File: src/rtl/cm_pkg.sv
// cm_pkg: widths, byte encodings, FSM/error codes and debug palette for the config manager
package cm_pkg;
  localparam int UART_W = 8;
  localparam int ADDR_W = 2;
  localparam int COLOUR_W = 6;
  localparam int STATUS_W = 2;
  localparam int NOTIF_W = 2;
  localparam int ERR_W = 2;
  localparam int VGA_NOTIF_W = 2;
  localparam logic [3:0] HDR_OPCODE = 4'b1010;
  typedef enum logic [1:0] {BT_HDR = 2'b00, BT_DATA = 2'b01} byte_t;
  typedef enum logic [1:0] {IDLE = 2'd0, WAIT_DATA = 2'd1, WAIT_ACK = 2'd2} state_t;
  localparam logic [1:0] ERR_BAD_BYTE = 2'b01;
  localparam logic [1:0] ERR_UNEXPECTED = 2'b10;
  localparam logic [1:0] ERR_BUSY = 2'b11;
  localparam logic [5:0] DBG_LU = 6'b110000;
  localparam logic [5:0] DBG_RU = 6'b001100;
  localparam logic [5:0] DBG_LD = 6'b000011;
  localparam logic [5:0] DBG_RD = 6'b111111;
  function automatic logic [5:0] dbg_colour(input logic [1:0] idx);
    return idx == 2'd0 ? DBG_LU : idx == 2'd1 ? DBG_RU : idx == 2'd2 ? DBG_LD : DBG_RD;
  endfunction
endpackage

File: src/rtl/cm_config_manager_sync_edge.sv
// cm_sync_edge: registers HSync/VSync and reports their rising edges as a one-cycle event
module cm_sync_edge (
  input  logic       clk,
  input  logic       rst_n,
  input  logic       hsync,
  input  logic       vsync,
  output logic [1:0] events,
  output logic       events_valid
);
  logic hs_q, vs_q, hs_rise, vs_rise;
  assign hs_rise = hsync & ~hs_q;
  assign vs_rise = vsync & ~vs_q;
  always_ff @(posedge clk or negedge rst_n) begin
    if (!rst_n) begin
      hs_q <= 1'b0;
      vs_q <= 1'b0;
      events <= 2'b00;
      events_valid <= 1'b0;
    end else begin
      hs_q <= hsync;
      vs_q <= vsync;
      events <= {hs_rise, vs_rise};
      events_valid <= hs_rise | vs_rise;
    end
  end
endmodule

File: src/rtl/cm_config_manager.sv
// cm_config_manager: parses two-byte quadrant colour commands, forwards them over valid/ready,
// keeps the quadrant palette that drives Data_VGA, and reports status, errors and sync events
module cm_config_manager
  import cm_pkg::*;
#(
  parameter int UART_DATA_WIDTH = UART_W,
  parameter int c_addr_WIDTH = ADDR_W,
  parameter int c_data_WIDTH = COLOUR_W,
  parameter int DATA_WIDTH = COLOUR_W,
  parameter int CONFIG_STATUS_WIDTH = STATUS_W,
  parameter int CONFIG_NOTIFICATION_WIDTH = NOTIF_W,
  parameter int CONFIG_ERROR_WIDTH = ERR_W,
  parameter int VGA_NOTIFICATION_WIDTH = VGA_NOTIF_W
) (
  input  logic                                 clk,
  input  logic                                 rst_n,
  input  logic                                 Empty,
  input  logic [UART_DATA_WIDTH-1:0]           RXD_Data,
  input  logic                                 c_ready,
  input  logic                                 Vertical_Split,
  input  logic                                 Horizontal_Split,
  input  logic                                 VGA_debug,
  input  logic                                 HSync,
  input  logic                                 VSync,
  output logic [c_addr_WIDTH-1:0]              c_addr,
  output logic [c_data_WIDTH-1:0]              c_data,
  output logic                                 c_valid,
  output logic [CONFIG_STATUS_WIDTH-1:0]       Config_Status,
  output logic [CONFIG_NOTIFICATION_WIDTH-1:0] Config_Notification,
  output logic                                 Config_Notification_Valid,
  output logic [CONFIG_ERROR_WIDTH-1:0]        Config_Error,
  output logic                                 Error_Valid,
  output logic [VGA_NOTIFICATION_WIDTH-1:0]    VGA_Notification,
  output logic                                 VGA_Notification_Valid,
  output logic [DATA_WIDTH-1:0]                Data_VGA
);
  state_t state;
  logic [c_addr_WIDTH-1:0] quad;
  logic [c_data_WIDTH-1:0] palette [4];
  logic [1:0] idx;
  logic hdr_ok, is_data, commit;
  assign idx = {Horizontal_Split, Vertical_Split};
  assign hdr_ok = RXD_Data[7:6] == BT_HDR && RXD_Data[3:0] == HDR_OPCODE;
  assign is_data = RXD_Data[7:6] == BT_DATA;
  assign commit = state == WAIT_ACK && c_valid && c_ready;
  assign Config_Status = state;
  always_ff @(posedge clk or negedge rst_n) begin
    if (!rst_n) begin
      state <= IDLE;
      quad <= '0;
      c_addr <= '0;
      c_data <= '0;
      c_valid <= 1'b0;
      Config_Notification <= '0;
      Config_Notification_Valid <= 1'b0;
      Config_Error <= '0;
      Error_Valid <= 1'b0;
      Data_VGA <= '0;
      palette <= '{default: '0};
    end else begin
      Config_Notification_Valid <= 1'b0;
      Error_Valid <= 1'b0;
      // pixel uses the palette as it stood before any write committing this edge
      Data_VGA <= VGA_debug ? dbg_colour(idx) : palette[idx];
      if (commit) begin
        palette[c_addr] <= c_data;
        c_valid <= 1'b0;
        Config_Notification <= c_addr;
        Config_Notification_Valid <= 1'b1;
        state <= IDLE;
      end
      if (!Empty) begin
        if (state == IDLE) begin
          if (hdr_ok) begin
            quad <= RXD_Data[5:4];
            state <= WAIT_DATA;
          end else begin
            Config_Error <= ERR_BAD_BYTE;
            Error_Valid <= 1'b1;
          end
        end else if (state == WAIT_DATA) begin
          if (is_data) begin
            c_addr <= quad;
            c_data <= RXD_Data[5:0];
            c_valid <= 1'b1;
            state <= WAIT_ACK;
          end else begin
            Config_Error <= ERR_UNEXPECTED;
            Error_Valid <= 1'b1;
            state <= IDLE;
          end
        end else begin
          Config_Error <= ERR_BUSY;
          Error_Valid <= 1'b1;
        end
      end
    end
  end
  cm_sync_edge u_sync_edge (
    .clk         (clk),
    .rst_n       (rst_n),
    .hsync       (HSync),
    .vsync       (VSync),
    .events      (VGA_Notification),
    .events_valid(VGA_Notification_Valid)
  );
endmodule

File: config.mk
export PLATFORM = asap7
export DESIGN_NAME = cm_config_manager
export DESIGN_NICKNAME = d
export VERILOG_FILES = /design/src/rtl/cm_pkg.sv /design/src/rtl/cm_config_manager_sync_edge.sv /design/src/rtl/cm_config_manager.sv
export SDC_FILE = /design/constraint.sdc
export NUM_CORES = 1
export LEC_CHECK = 0
export ABC_CLOCK_PERIOD_IN_PS = 400
export BUFFER_PORTS_ARGS = -buffer_cell BUFx4_ASAP7_75t_R
export CORE_MARGIN = 1
export CORE_UTILIZATION = 35
export CORNER = WC
export CTS_BUF_LIST = BUFx4_ASAP7_75t_R
export DETAILED_ROUTE_END_ITERATION = 16
export PLACE_DENSITY_LB_ADDON = 0.3
export SYNTH_ARGS = -nofsm -noshare
export SYNTH_HDL_FRONTEND = slang
export SYNTH_SLANG_ARGS = --single-unit
File: constraint.sdc
# times in ps, capacitances in fF
create_clock -name clk -period 400 [get_ports clk]
set_input_delay 60 -clock clk [delete_from_list [all_inputs] [get_ports clk]]
set_output_delay 60 -clock clk [all_outputs]
set_load 1 [all_outputs]
# --- Word-level counts from Yosys, hierarchy flattened ---
# Cells that the tools add are included.
totals:
  reg_bits: 54
  inputBits: 17
  out_inout_bits: 26
  word_cells: 79
classes:
  magnitude_cmp: 3
  eq_ne: 8
  n_mux: 31
  n_bitwise: 9
  n_reduce_logical: 10
op_table:
  columns: ["op", "count"]
  rows:
  - ["$mux W6", 7]
  - ["$bwmux W24", 1]
  - ["$mux W2", 10]
  - ["$bmux W6 S2", 1]
  - ["$demux W6 S2", 1]
  - ["$mux W1", 11]
  - ["$eq A2 B1 Y1 const B", 3]
  - ["$ge A3 B3 Y1 const B", 2]
  - ["$logic_not A2 Y1", 3]
  - ["$not A2 Y3", 2]
  - ["$reduce_and A3 Y1", 2]
  - ["$eq A2 B2 Y1 const B", 2]
  - ["$eq A4 B4 Y1 const B", 1]
  - ["$logic_and A1 B1 Y1", 4]
  - ["$not A1 Y1", 4]
  - ["$reduce_and A4 Y1", 1]
  - ["$lt A3 B1 Y1 const B", 1]
  - ["$ne A3 B3 Y1 const B", 1]
  - ["$and A1 B1 Y1", 2]
  - ["$ne A2 B2 Y1 const B", 1]
  - ["$or A1 B1 Y1", 1]

# --- Logic depth before layout (Yosys ltp) ---
# Gate-level depths: netlist (run 1).
logic_depth:
  depth_word: 8
  mapped_depth: 6
  depth_no_buf: 6

# --- Hierarchy ---
# Synthesis (run 1) repeated with hierarchy kept, for this count alone.
unflattened:
  cells_unflattened: 251
  area_unflattened_um2: 37.048
by_module_without_submodules:
  columns: ["mod", "instances", "cells_each", "area_per_inst_um2", "seq_area_each_um2"]
  rows:
  - ["cm_config_manager", 1, 239, 34.657, 18.575]
  - ["cm_sync_edge", 1, 12, 2.391, 1.895]

# --- Worst setup path before layout (run 1) ---
# Ideal clock, no wire load.
synth_path:
  kind: "reg2reg"
  start: "register state[1], in the netlist Config_Status[1]"
  end: "register palette[2] (netlist name)"
  setup_time_ps: 34.3
  arrival_time_ps: 360.6
  required_time_ps: 365.7
  path_slack_ps: 5.1
  stages_incl_launch_ff: 6
  path_buffers: 1
  period_less_slack_ps: 394.9
  path_cell_list: "DFFASRHQNx1 -> OR4x2 -> OR3x2 -> BUFx6f -> NAND2x1 -> OA21x2"
synth_via:
  elab_chain_cells: 3
synth_lines:
  columns: ["element", "line_no", "text"]
  rows:
  - ["start: declaration", "cm_config_manager.sv:37", "state_t state;"]
  - ["start signal: assignment", "cm_config_manager.sv:49", "state <= IDLE;"]
  - ["start signal: assignment", "cm_config_manager.sv:70", "state <= IDLE;"]
  - ["start signal: assignment", "cm_config_manager.sv:76", "state <= WAIT_DATA;"]
  - ["$eq A2 B2 Y1", "cm_config_manager.sv:45", "assign commit = state == WAIT_ACK && c_valid && c_ready;"]
  - ["$logic_and A1 B1 Y1 (2 in a row)", "cm_config_manager.sv:45", null]
  - ["end signal: indexed assignment", "cm_config_manager.sv:66", "palette[c_addr] <= c_data;"]
  - ["end: declaration", "cm_config_manager.sv:39", "logic [c_data_WIDTH-1:0] palette [4];"]
# Every way passes these cells.
# A chain may end at the register's enable or synchronous reset.

# --- Worst setup path in the final report (run 1) ---
layout_path:
  start: "register state[0], in the netlist Config_Status[0]"
  end: "register palette[2] (netlist name)"
# The elaborated chain is that of the path after synthesis.

==> results.md, run 1 <==
- Worst Path Required: 457 ps
- Sink Count: 54
- Top-count cell post-synth: DFFASRHQNx1
- Ys flop type: DFFASRHQNx1
- Clk root buf: BUFx4
- Yosys reg bits: 54
- Worst Hold Path EP: u_sync_edge.hs_q$_DFF_PN0_
- Area grow syn2layout: 24.8%
- CP startpoint kind: register
- Synth top area cells: DFFASRHQNx1, OA21x2, NAND2x1
- Largest net degree at the start of global routing: 55
- Final Setup Violations: 0
- Clock Latency Late Sink: 85 ps
- Worst-path maximum fanout: 12
- Uppermost layer routed: M5
- Core Box Area: 101 sq um
- DR WL M4: 56 um
- Diode count: 0
- Status: completed
- Die extent in x: 12.2 um
- Register area share after synthesis: 0.559
- Max cap viols: 0
- Min Hold Slack: 7.35 ps
- Design Area, Final: 45.7 sq um
- M2 wire length: 242 um
- Pwr Total: 0.331 mW
- Avg Vias per Cell: 5.48
- Hold_sp: HSync
- Leakage: 429 nW
- Slew margin rel.: 0.400
- Worst hold path type: in -> reg
- DR WL M3: 296 um
- Post-Synthesis Cells: 248
- Vias in the first global route: 2,204
- Slowest CP cell: DFFASRHQNx1
- Final hold vios: 0
- Max IR drop VDD: 2.02 mV
- Clock slew at reported path FFs: 43 ps
- Critical Path End Type: register
- Final antenna-violating net count: 0
- Share of layout cells above drive strength 1: 0.343
- Maximum clock insertion buffer count: 2
- Max Freq: 2560 MHz
- Placed cell area: 44.7 sq um
- Critical path's largest stage delay: 110 ps
- Global route total overflow: 0
- First-pass GRT wire length: 1.03 mm
- Final nets: 363
- Leading area contributor after synthesis: DFFASRHQNx1
- Final core utilization: 0.451
- CP Class: reg -> reg
- Min-Delay Path Depth: 2
- CTS tree: built
- RSZ-0062 raised after global routing: true
- Post-Route Skew: 6.51 ps
- I/O Pins: 43
- Share of the synthesized area in the top cell type: 0.559
- FP Rows: 37
- Crit path DAT: 448 ps
- Fin crit period: 390 ps
- Drt first pass iters: 2
- CTS buffer count: 5
- Synth Cell Area: 36.6 sq um
- Startpoint of the worst register-to-register path: Config_Status[0]$_DFF_PN0_
- IO Port Bufs: 42
- Avg Inst Size Synth: 0.148 sq um
- Drt wl/cell: 1.46 um
- Initial DRC count: 80
- Detail Placement HPWL: 468 um
- Critical Path, Cell by Cell: INVx4 > OR4x2 > OR3x2 > NAND2x1 > OA21x2
- Post-Route WL: 615 um
- Async S/R FF share, synth: 1.00
- Die footprint: 150 sq um
- GPL Wtd Cong: 0.532
- CP Launch Point: Config_Status[0]$_DFF_PN0_
- Worst reg2reg path depth: 5
- Reg2reg end: palette[2]$_DFFE_PN0P_
- Commonest cells post-synth: DFFASRHQNx1, NAND2x1, INVx1
- Final Non-Filler Cells: 421
- Initial core utilization: 0.361
- Period utilization: 0.975
- H-tree depth: 2
- Ys Warns: 1
- Residual DRC: 0
- Height of the chip: 12.2 um
- DR vias: 2,305
- Placed cells: 410
- Fin. max-slew vios: 0
- Post-synth cell types: 25
- Total global-route track usage: 0.0535
- Pwr Density: 7250 nW/um^2
- Worst Max-Slew Pin Slew: 192 ps
- R2r setup slk: 10 ps
-- logic make-up after synthesis --
family	share of synthesized area
compound gates	0.174
flops	0.559
other cells	0.00119
simple gates	0.181
buf+inv	0.0848
-- power breakdown --
part	internal [mW]	leakage [nW]	switching (mW)	total, mW
Clock	0.0231	12.4	0.0381	0.0612
Sequential	0.147	135	0.0175	0.165
Combinational	0.0622	281	0.0428	0.105
-- through the flow --
stage,TNS (ps),setup WS (ps)
CTS,0,4.30
finish,0,9.88
floorplan,0,5.11
global placement,0,10.7
global route,-0.812,-0.812
detailed placement,0,6.40
-- cell type report --
type | instances | area [sq um]
Clock inverter | 2 | 0.160
Fill cell | 541 | 55.7
Inverter | 43 | 1.97
Clock buffer | 6 | 0.612
Sequential cell | 54 | 20.5
Tap cell | 74 | 2.16
Tie cell | 54 | 2.36
Timing Repair Buffer | 51 | 4.94
Multi-Input combinational cell | 137 | 13.0
-- worst max-delay path: cells and delay by family (launching register included) --
family	cells	cell delay [ps]
DFF	1	110
buffers and inverters	1	18
AOI/OAI and AO/OA	1	35
and+or+nand+nor	3	197
-- how the worst max path moves through the flow --
stage / end / slack, ps / cells after the start
global placement: c_data[5]$_DFFE_PN0P_ / 11 / 5
floorplan: palette[2]$_DFFE_PN0P_ / 5 / 5
finish: palette[2]$_DFFE_PN0P_ / 10 / 5
detailed placement: c_data[0]$_DFFE_PN0P_ / 6 / 5
global route: palette[2]$_DFFE_PN0P_ / -0.8 / 5
CTS: c_data[5]$_DFFE_PN0P_ / 4 / 5
-- timing repair --
item / in CTS / in global routing
hold endpoints to repair: 2 / 0
setup buffers: 0 / 1
setup endpoints to repair: 0 / 13
gates resized for setup: 0 / 2
hold buffers: 2 / 0
-- cell usage in the layout, fill, tap and decap left out, types with 4 or more instances in the layout --
| master | Yosys | layout |
|---|---|---|
| BUFx4 | 0 | 48 |
| AO21x1 | 12 | 12 |
| AND3x1 | 7 | 7 |
| OR3x1 | 9 | 8 |
| TIEHIx1 | 1 | 54 |
| DFFASRHQNx1 | 54 | 54 |
| OA211x2 | 8 | 8 |
| NAND2x1 | 42 | 42 |
| AND2x2 | 6 | 6 |
| BUFx2 | 6 | 9 |
| OA21x2 | 37 | 37 |
| NOR2x1 | 4 | 4 |
| INVx1 | 40 | 40 |
-- flip-flops by register name, indices dropped and copies added, names as in the netlist --
name	flops
quad	2
Config_Notification_Valid	1
palette	24
u_sync_edge.vs_q	1
Data_VGA	6
u_sync_edge.events	2
c_valid	1
c_addr	2
u_sync_edge.events_valid	1
Config_Status	2
Config_Error	2
u_sync_edge.hs_q	1
c_data	6
Config_Notification	2
Error_Valid	1
-- per-layer routing --
metal,vias up,GRT usage
M1,922,-
M2,1259,0.116
M3,101,0.105
M4,23,0.0259
M5,0,0.0163
M6,0,0
M7,-,0
No activity file was read; power rests on OpenSTA's default activity.
==> run 2: changes to the inputs <==
--- a/config.mk
+++ b/config.mk
@@ -7,6 +7,8 @@
 export LEC_CHECK = 0
 export ABC_CLOCK_PERIOD_IN_PS = 400
 export BUFFER_PORTS_ARGS = -buffer_cell BUFx4_ASAP7_75t_R
+export CELL_PAD_IN_SITES_DETAIL_PLACEMENT = 0
+export CELL_PAD_IN_SITES_GLOBAL_PLACEMENT = 2
 export CORE_MARGIN = 1
 export CORE_UTILIZATION = 35
 export CORNER = WC
==> run 2 against run 1 <==
Power fell by 0.12%. Setup slack better by 1.8 ps. Clock-buffer cell count is 1 higher. Final cell count up 0.24%. Clock power is 1% lower. Register-to-register slack improved by 2 ps. Combinational power about the same. Sequential share of layout area is 0.11 points lower. Critical endpoint is now palette[5]$_DFFE_PN0P_. Global-route usage increased by 0.17 points. Via count grew 0.82%. Critical path depth unchanged. Largest power group unchanged.
==> results.md, run 2 (same netlist as run 1, synthesis figures left out) <==
- Share of layout cells above drive strength 1: 0.348 (+0.00476)
- Worst hold path type: in -> async
- R2r setup slk: 12 ps (+2 ps)
- Period utilization: 0.971 (-0.00455)
- Slowest CP cell: DFFASRHQNx1
- Worst-path maximum fanout: 11 (-1)
- Clock Latency Late Sink: 85 ps (about the same)
- DR vias: 2,324 (+0.82%)
- Fin crit period: 388 ps (-1.82 ps)
- Pwr Total: 0.331 mW (-0.12%)
- Residual DRC: 0 (unchanged)
- RSZ-0062 raised after global routing: false
- CP Class: reg -> reg
- Clock slew at reported path FFs: 42 ps (-2 ps)
- Design Area, Final: 45.8 sq um (+0.26%)
- Final TNS setup: 0 ps (unchanged)
- Reg2reg end: palette[5]$_DFFE_PN0P_
- Final Setup Violations: 0 (unchanged)
- Diode count: 0 (unchanged)
- Status: completed
- Initial DRC count: 45 (-44%)
- Worst Path Required: 457 ps (about the same)
- Final nets: 365 (+0.55%)
- Critical path's largest stage delay: 109 ps (about the same)
- Vias in the first global route: 2,270 (+3.0%)
- Startpoint of the worst register-to-register path: Config_Status[0]$_DFF_PN0_
- Placed cells: 412 (+0.49%)
- Sink Count: 54 (unchanged)
- Slew margin rel.: 0.384 (-0.0158)
- DR WL M4: 62 um (+11%)
- Detail Placement HPWL: 475 um (+1.6%)
- Initial core utilization: 0.361 (unchanged)
- Biggest regs: palette x24, Data_VGA x6, c_data x6
- Die extent in x: 12.2 um (unchanged)
- CP Buf/Inv Count: 1 (unchanged)
- Total global-route track usage: 0.0552 (+0.00169)
- CP top delay family: simple AND/OR/NAND/NOR gates
- Post-Route WL: 631 um (+2.6%)
- Drt wl/cell: 1.50 um (+2.4%)
- Most frequent cells in the layout: DFFASRHQNx1, TIEHIx1, BUFx4
- Height of the chip: 12.2 um (unchanged)
- Placed cell area: 44.8 sq um (+0.36%)
- IO Port Bufs: 42 (unchanged)
- Largest register by flop count: palette
- Largest net degree at the start of global routing: 55 (unchanged)
- CTS buffer count: 5 (unchanged)
- Internal: 0.235 mW (+0.91%)
- Sw Pwr: 0.0959 mW (-2.6%)
- Leakage: 432 nW (+0.77%)
- Max Freq: 2580 MHz (+0.47%)
- Die footprint: 150 sq um (unchanged)
- Comb power frac: 0.320 (+0.002)
- Area grow syn2layout: 25.2%
- H-tree depth: 2 (unchanged)
- Final hold vios: 0 (unchanged)
- Max reg flops: 24 (unchanged)
- Final Non-Filler Cells: 422 (+0.24%)
- Core Box Area: 101 sq um (unchanged)
- Critical Path End Type: register
- Crit path DAT: 445 ps (-2 ps)
- Maximum clock insertion buffer count: 2 (unchanged)
- Drt first pass iters: 3 (+1)
- CP startpoint kind: register
- Max cap viols: 0 (unchanged)
- Avg Vias per Cell: 5.51 (+0.59%)
- Pwr Density: 7220 nW/um^2 (-0.37%)
- Critical Path, Cell by Cell: INVx4 > OR4x2 > OR3x2 > NAND2x1 > OA21x2
- GR Util M4: 0.0291 (+0.00321)
- M2 wire length: 244 um (+0.83%)
- Global route total overflow: 0 (unchanged)
- Clk pwr share: 0.183 (-0.002)
- DR WL M3: 305 um (+3.0%)
- GPL Wtd Cong: 0.537 (+1.1%)
- Post-Route Skew: 5.85 ps (-0.660 ps)
- Worst reg2reg path depth: 5 (unchanged)
- Final antenna-violating net count: 0 (unchanged)
- Net Sw Frac: 0.290 (-0.00725)
- Seq pwr share: 0.497 (about the same)
- FP Rows: 37 (unchanged)
- Most Crowded Layer GR: M2
- Clk root buf: BUFx4
- Worst Max-Slew Pin Slew: 197 ps (+5.05 ps)
- Max IR drop VDD: 1.86 mV (-8.0%)
- First-pass GRT wire length: 1.04 mm (+1.6%)
- M3 global-route usage: 0.109 (+0.00408)
- CTS tree: built
- I/O Pins: 43 (unchanged)
- Fin. max-slew vios: 0 (unchanged)
- Global Route M2 Usage: 0.117 (+0.000690)
## run 2: power by group through the flow
stage | Combinational (mW) | Clock [mW] | Sequential, mW
finish | 0.106 | 0.0606 | 0.165
CTS | 0.107 | 0.0620 | 0.165
global placement | 0.105 | 0 | 0.168
floorplan | 0.0728 | 0 | 0.167
global route | 0.113 | 0.0660 | 0.166
detailed placement | 0.106 | 0 | 0.168
## run 2: through the flow
step / hold WS [ps] / utilization / setup slack, ps
final: 5.12 / 0.452 / 11.7
after floorplan: 31.8 / - / 5.11
after detailed placement: 79.9 / 0.442 / 12.0
after global placement: 79.7 / 0.442 / 12.2
after global routing: 2.93 / 0.452 / 2.24
after CTS: 7.79 / 0.451 / 7.49
## run 2: per-layer routing
metal / vias to the layer above / part of all wire
M6: 0 / 0
M1: 925 / -
M4: 26 / 0.098
M2: 1266 / 0.39
M7: - / 0
M5: 0 / 0.029
M3: 107 / 0.48
## run 2: worst max path at each step
stage | from | end | slack [ps] | cells after the start
after floorplan | Config_Status[1]$_DFF_PN0_ | palette[2]$_DFFE_PN0P_ | 5 | 5
after global placement | Config_Status[0]$_DFF_PN0_ | c_valid$_DFF_PN0_ | 12 | 5
after detailed placement | Config_Status[0]$_DFF_PN0_ | c_valid$_DFF_PN0_ | 12 | 5
after CTS | Config_Status[0]$_DFF_PN0_ | palette[11]$_DFFE_PN0P_ | 7 | 5
after global routing | c_addr[1]$_DFFE_PN0P_ | c_addr[1] | 2 | 2
final | Config_Status[0]$_DFF_PN0_ | palette[5]$_DFFE_PN0P_ | 12 | 5
## run 2: final cells by class
cell class	instances	area, sq um
sequential	54	20.5
inverter	43	1.97
clock buffer	7	0.714
tie	54	2.36
tap	74	2.16
timing repair buffer	53	5.10
fill	560	55.6
multi-input combinational	137	13.1
## run 2: timing repair
item | in CTS | in global routing
setup buffers | 0 | 1
hold buffers | 2 | 0
endpoints found under the hold margin | 2 | 0
gates resized for setup | 0 | 3
endpoints found under the setup margin | 0 | 15
==> run 3: changes to the inputs <==
--- a/config.mk
+++ b/config.mk
@@ -17,4 +17,6 @@
 export PLACE_DENSITY_LB_ADDON = 0.3
 export SYNTH_ARGS = -nofsm -noshare
 export SYNTH_HDL_FRONTEND = slang
+export SYNTH_HIERARCHICAL = 1
+export SYNTH_MINIMUM_KEEP_SIZE = 0
 export SYNTH_SLANG_ARGS = --single-unit
==> run 3 against run 2 <==
Register-to-register slack hardly changed. Synthesized area increased by 1.2%. First-iteration DRC count rose by 44%. Worst hold slack improved by 3.7 ps. Critical endpoint is now c_addr[1]$_DFFE_PN0P_. Highest routed layer unchanged.
==> results.md, run 3 <==
- Status: completed
- Worst-path maximum fanout: 17 (+6)
- Slowest CP cell: DFFASRHQNx1
- Synth Cell Area: 37.0 sq um (+1.2%)
- Worst Max-Slew Pin Slew: 201 ps (+3.41 ps)
- Initial DRC count: 65 (+44%)
- Final Setup Violations: 0 (unchanged)
- Clock Latency Late Sink: 84 ps (about the same)
- M2 wire length: 260 um (+6.6%)
- Sw Pwr: 0.0550 mW (-43%)
- Sequential Area: 20.5 sq um (unchanged)
- Seq pwr share: 0.536 (+0.039)
- R2r setup slk: 11 ps (about the same)
- Area of the multi-input gates: 13.4 sq um (+2.3%)
- Initial core utilization: 0.361 (about the same)
- Placed cell area: 45.0 sq um (+0.29%)
- Final nets: 364 (-0.27%)
- DR WL M4: 43 um (-31%)
- Register area share after synthesis: 0.553 (-0.00638)
- Leakage: 436 nW (+0.95%)
- Global route total overflow: 0 (unchanged)
- DR vias: 2,332 (+0.34%)
- Yosys reg bits: 54 (unchanged)
- Final hold vios: 0 (unchanged)
- First-pass GRT wire length: 1.06 mm (+1.9%)
- Final TNS setup: 0 ps (unchanged)
- Diode count: 0 (unchanged)
- Post-Route Skew: 5.12 ps (-0.727 ps)
- Largest net degree at the start of global routing: 55 (unchanged)
- Clk pwr share: 0.304 (+0.121)
- Area grow syn2layout: 24.1%
- Final antenna-violating net count: 0 (unchanged)
- Comb power frac: 0.160 (-0.160)
- Die footprint: 151 sq um (+0.97%)
- Worst reg2reg path depth: 6 (+1)
- Fin. max-slew vios: 0 (unchanged)
- Worst Path Required: 456 ps (about the same)
- GPL Wtd Cong: 0.527 (-1.9%)
- Core Box Area: 102 sq um (+1.1%)
- Pre-CTS setup slack: 8.54 ps (-3.49 ps)
- Worst hold path type: in -> async
- Fin crit period: 389 ps (+0.315 ps)
- Post-Synthesis Cells: 251 (+1.2%)
- Ys Warns: 33 (+32)
- Maximum clock insertion buffer count: 2 (unchanged)
- Design Area, Final: 46.0 sq um (+0.29%)
- Clock slew at reported path FFs: 41 ps (about the same)
- CTS buffer count: 5 (unchanged)
- Most frequent cells in the layout: DFFASRHQNx1, TIEHIx1, BUFx4
- CTS tree: built
- Drt wl/cell: 1.50 um (+0.63%)
- Max Freq: 2570 MHz (about the same)
- Detail Placement HPWL: 472 um (-0.65%)
- Post-synth cell types: 22 (-12%)
- Top-count cell post-synth: DFFASRHQNx1
- Leading area contributor after synthesis: DFFASRHQNx1
- Commonest cells post-synth: DFFASRHQNx1, NAND2x1, INVx1, OA21x2, AO21x1
- Ys flop type: DFFASRHQNx1
- Largest register by flop count: palette
- CP Class: reg -> reg
- Max cap viols: 0 (unchanged)
- Final worst slack: 11.4 ps (-0.315 ps)
- Max IR drop VDD: 1.90 mV (+2.1%)
- Vias in the first global route: 2,297 (+1.2%)
- Net Sw Frac: 0.282 (-0.00765)
- Max reg flops: 24 (unchanged)
- Critical Path, Cell by Cell: BUFx2 > INVx4 > OR4x1 > OR2x4 > NAND2x1 > OA21x2
- Crit path DAT: 445 ps (about the same)
- Share of layout cells above drive strength 1: 0.333 (-0.0144)
- H-tree depth: 2 (unchanged)
- I/O Pins: 43 (unchanged)
- Die extent in x: 12.3 um (+0.48%)
- Biggest regs: palette x24, Data_VGA x6, c_data x6
- Avg Vias per Cell: 5.53 (+0.34%)
- Critical path's largest stage delay: 94 ps (-15 ps)
- Synth top area cells: DFFASRHQNx1, OA21x2, NAND2x1
- Residual DRC: 0 (unchanged)
- Height of the chip: 12.3 um (+0.48%)
- Post-Route WL: 635 um (+0.63%)
- Period utilization: 0.972 (about the same)
- CP Capture Point: c_addr[1]$_DFFE_PN0P_
- DR WL M3: 308 um (+0.98%)
- Clk root buf: BUFx4
- Fillers: 556 (-0.71%)
- FP Rows: 37 (unchanged)
- Async S/R FF share, synth: 1.00 (unchanged)
- Critical Path End Type: register
- Slew margin rel.: 0.373 (-0.0107)
- Reg2reg end: c_addr[1]$_DFFE_PN0P_
- CP startpoint kind: register
- Drt first pass iters: 3 (unchanged)
- RSZ-0062 raised after global routing: false
- Startpoint of the worst register-to-register path: Config_Status[1]$_DFF_PN0_
- Pwr Density: 4240 nW/um^2 (-41%)
- Sink Count: 54 (unchanged)
- Avg Inst Size Synth: 0.148 sq um (about the same)
- IO Port Bufs: 42 (unchanged)
- Total global-route track usage: 0.0544 (-0.000709)
- Internal: 0.140 mW (-41%)
- Share of the synthesized area in the top cell type: 0.553 (-0.00638)
- CP Launch Point: Config_Status[1]$_DFF_PN0_
run 3: cell count changes after synthesis, sizes merged, moves of 3 or more:
cell	change
AND3	-4
AND4	+3
NOR2	-4
OA21	+3
run 3: power by group through the flow:
stage / Combinational (mW) / Sequential (mW) / Clock [mW]
3_3_place_gp: 0.0311 / 0.108 / 0
4_1_cts: 0.0315 / 0.105 / 0.0612
2_1_floorplan: 0.0201 / 0.107 / 0
5_1_grt: 0.0333 / 0.105 / 0.0647
3_5_place_dp: 0.0312 / 0.108 / 0
6_report: 0.0312 / 0.105 / 0.0593
run 3: stage by stage:
step / utilization / total power, mW / cells / hold WS (ps)
after floorplan: - / 0.127 / 303 / 31.8
after global routing: 0.449 / 0.203 / 422 / 6.57
after detailed placement: 0.439 / 0.139 / 411 / 81.1
after global placement: 0.439 / 0.139 / 411 / 80.9
final: 0.449 / 0.195 / 422 / 8.83
after CTS: 0.447 / 0.197 / 421 / 6.94
run 3: worst min path at each step:
stage	cells past startpoint	to	start	slack (ps)
2_1_floorplan	0	Config_Error[0]$_DFFE_PN0P_	rst_n	32
3_3_place_gp	1	u_sync_edge/vs_q$_DFF_PN0_	VSync	81
3_5_place_dp	1	u_sync_edge/vs_q$_DFF_PN0_	VSync	81
4_1_cts	2	Data_VGA[5]$_DFF_PN0_	Horizontal_Split	7
5_1_grt	2	Data_VGA[5]$_DFF_PN0_	Horizontal_Split	7
6_report	1	quad[1]$_DFFE_PN0P_	rst_n	9
run 3: repair_timing:
item                                    in CTS  in global routing
hold endpoints to repair                     2                  0
gates resized for setup                      0                  1
hold buffers                                 2                  0
endpoints found under the setup margin       0                  9
setup buffers                                0                  1
run 3: logic make-up (layout without fill, tap and decap cells):
| family | count (synthesis) | count (layout) | share of synthesized area |
|---|---|---|---|
| other | 2 | 54 | 0.00236 |
| AO/OA/AOI/OAI | 67 | 67 | 0.187 |
| AND/OR/NAND/NOR | 72 | 72 | 0.173 |
| buffers and inverters | 56 | 101 | 0.0850 |
| flip-flops | 54 | 54 | 0.553 |
run 3: final cells by class:
cell class / instances / area share
multi-input combinational: 139 / 0.291
inverter: 42 / 0.0419
clock buffer: 6 / 0.0133
clock inverter: 2 / 0.00254
timing repair buffer: 51 / 0.108
tie: 54 / 0.0514
tap: 74 / 0.0469
sequential: 54 / 0.445
run 3: per-layer routing:
metal	global-route usage	part of all wire	vias to the layer above
M7	0	0	-
M6	0	0	0
M5	0.0170	0.036	0
M4	0.0194	0.068	25
M3	0.110	0.49	88
M2	0.120	0.41	1282
M1	-	-	937
run 3: worst max-delay path, delay by kind of cell (launching register included):
family                 cells  cell delay (ps)
AO/OA/AOI/OAI              1               36
flip-flops                 1               94
buffers and inverters      2               66
AND/OR/NAND/NOR            3              162
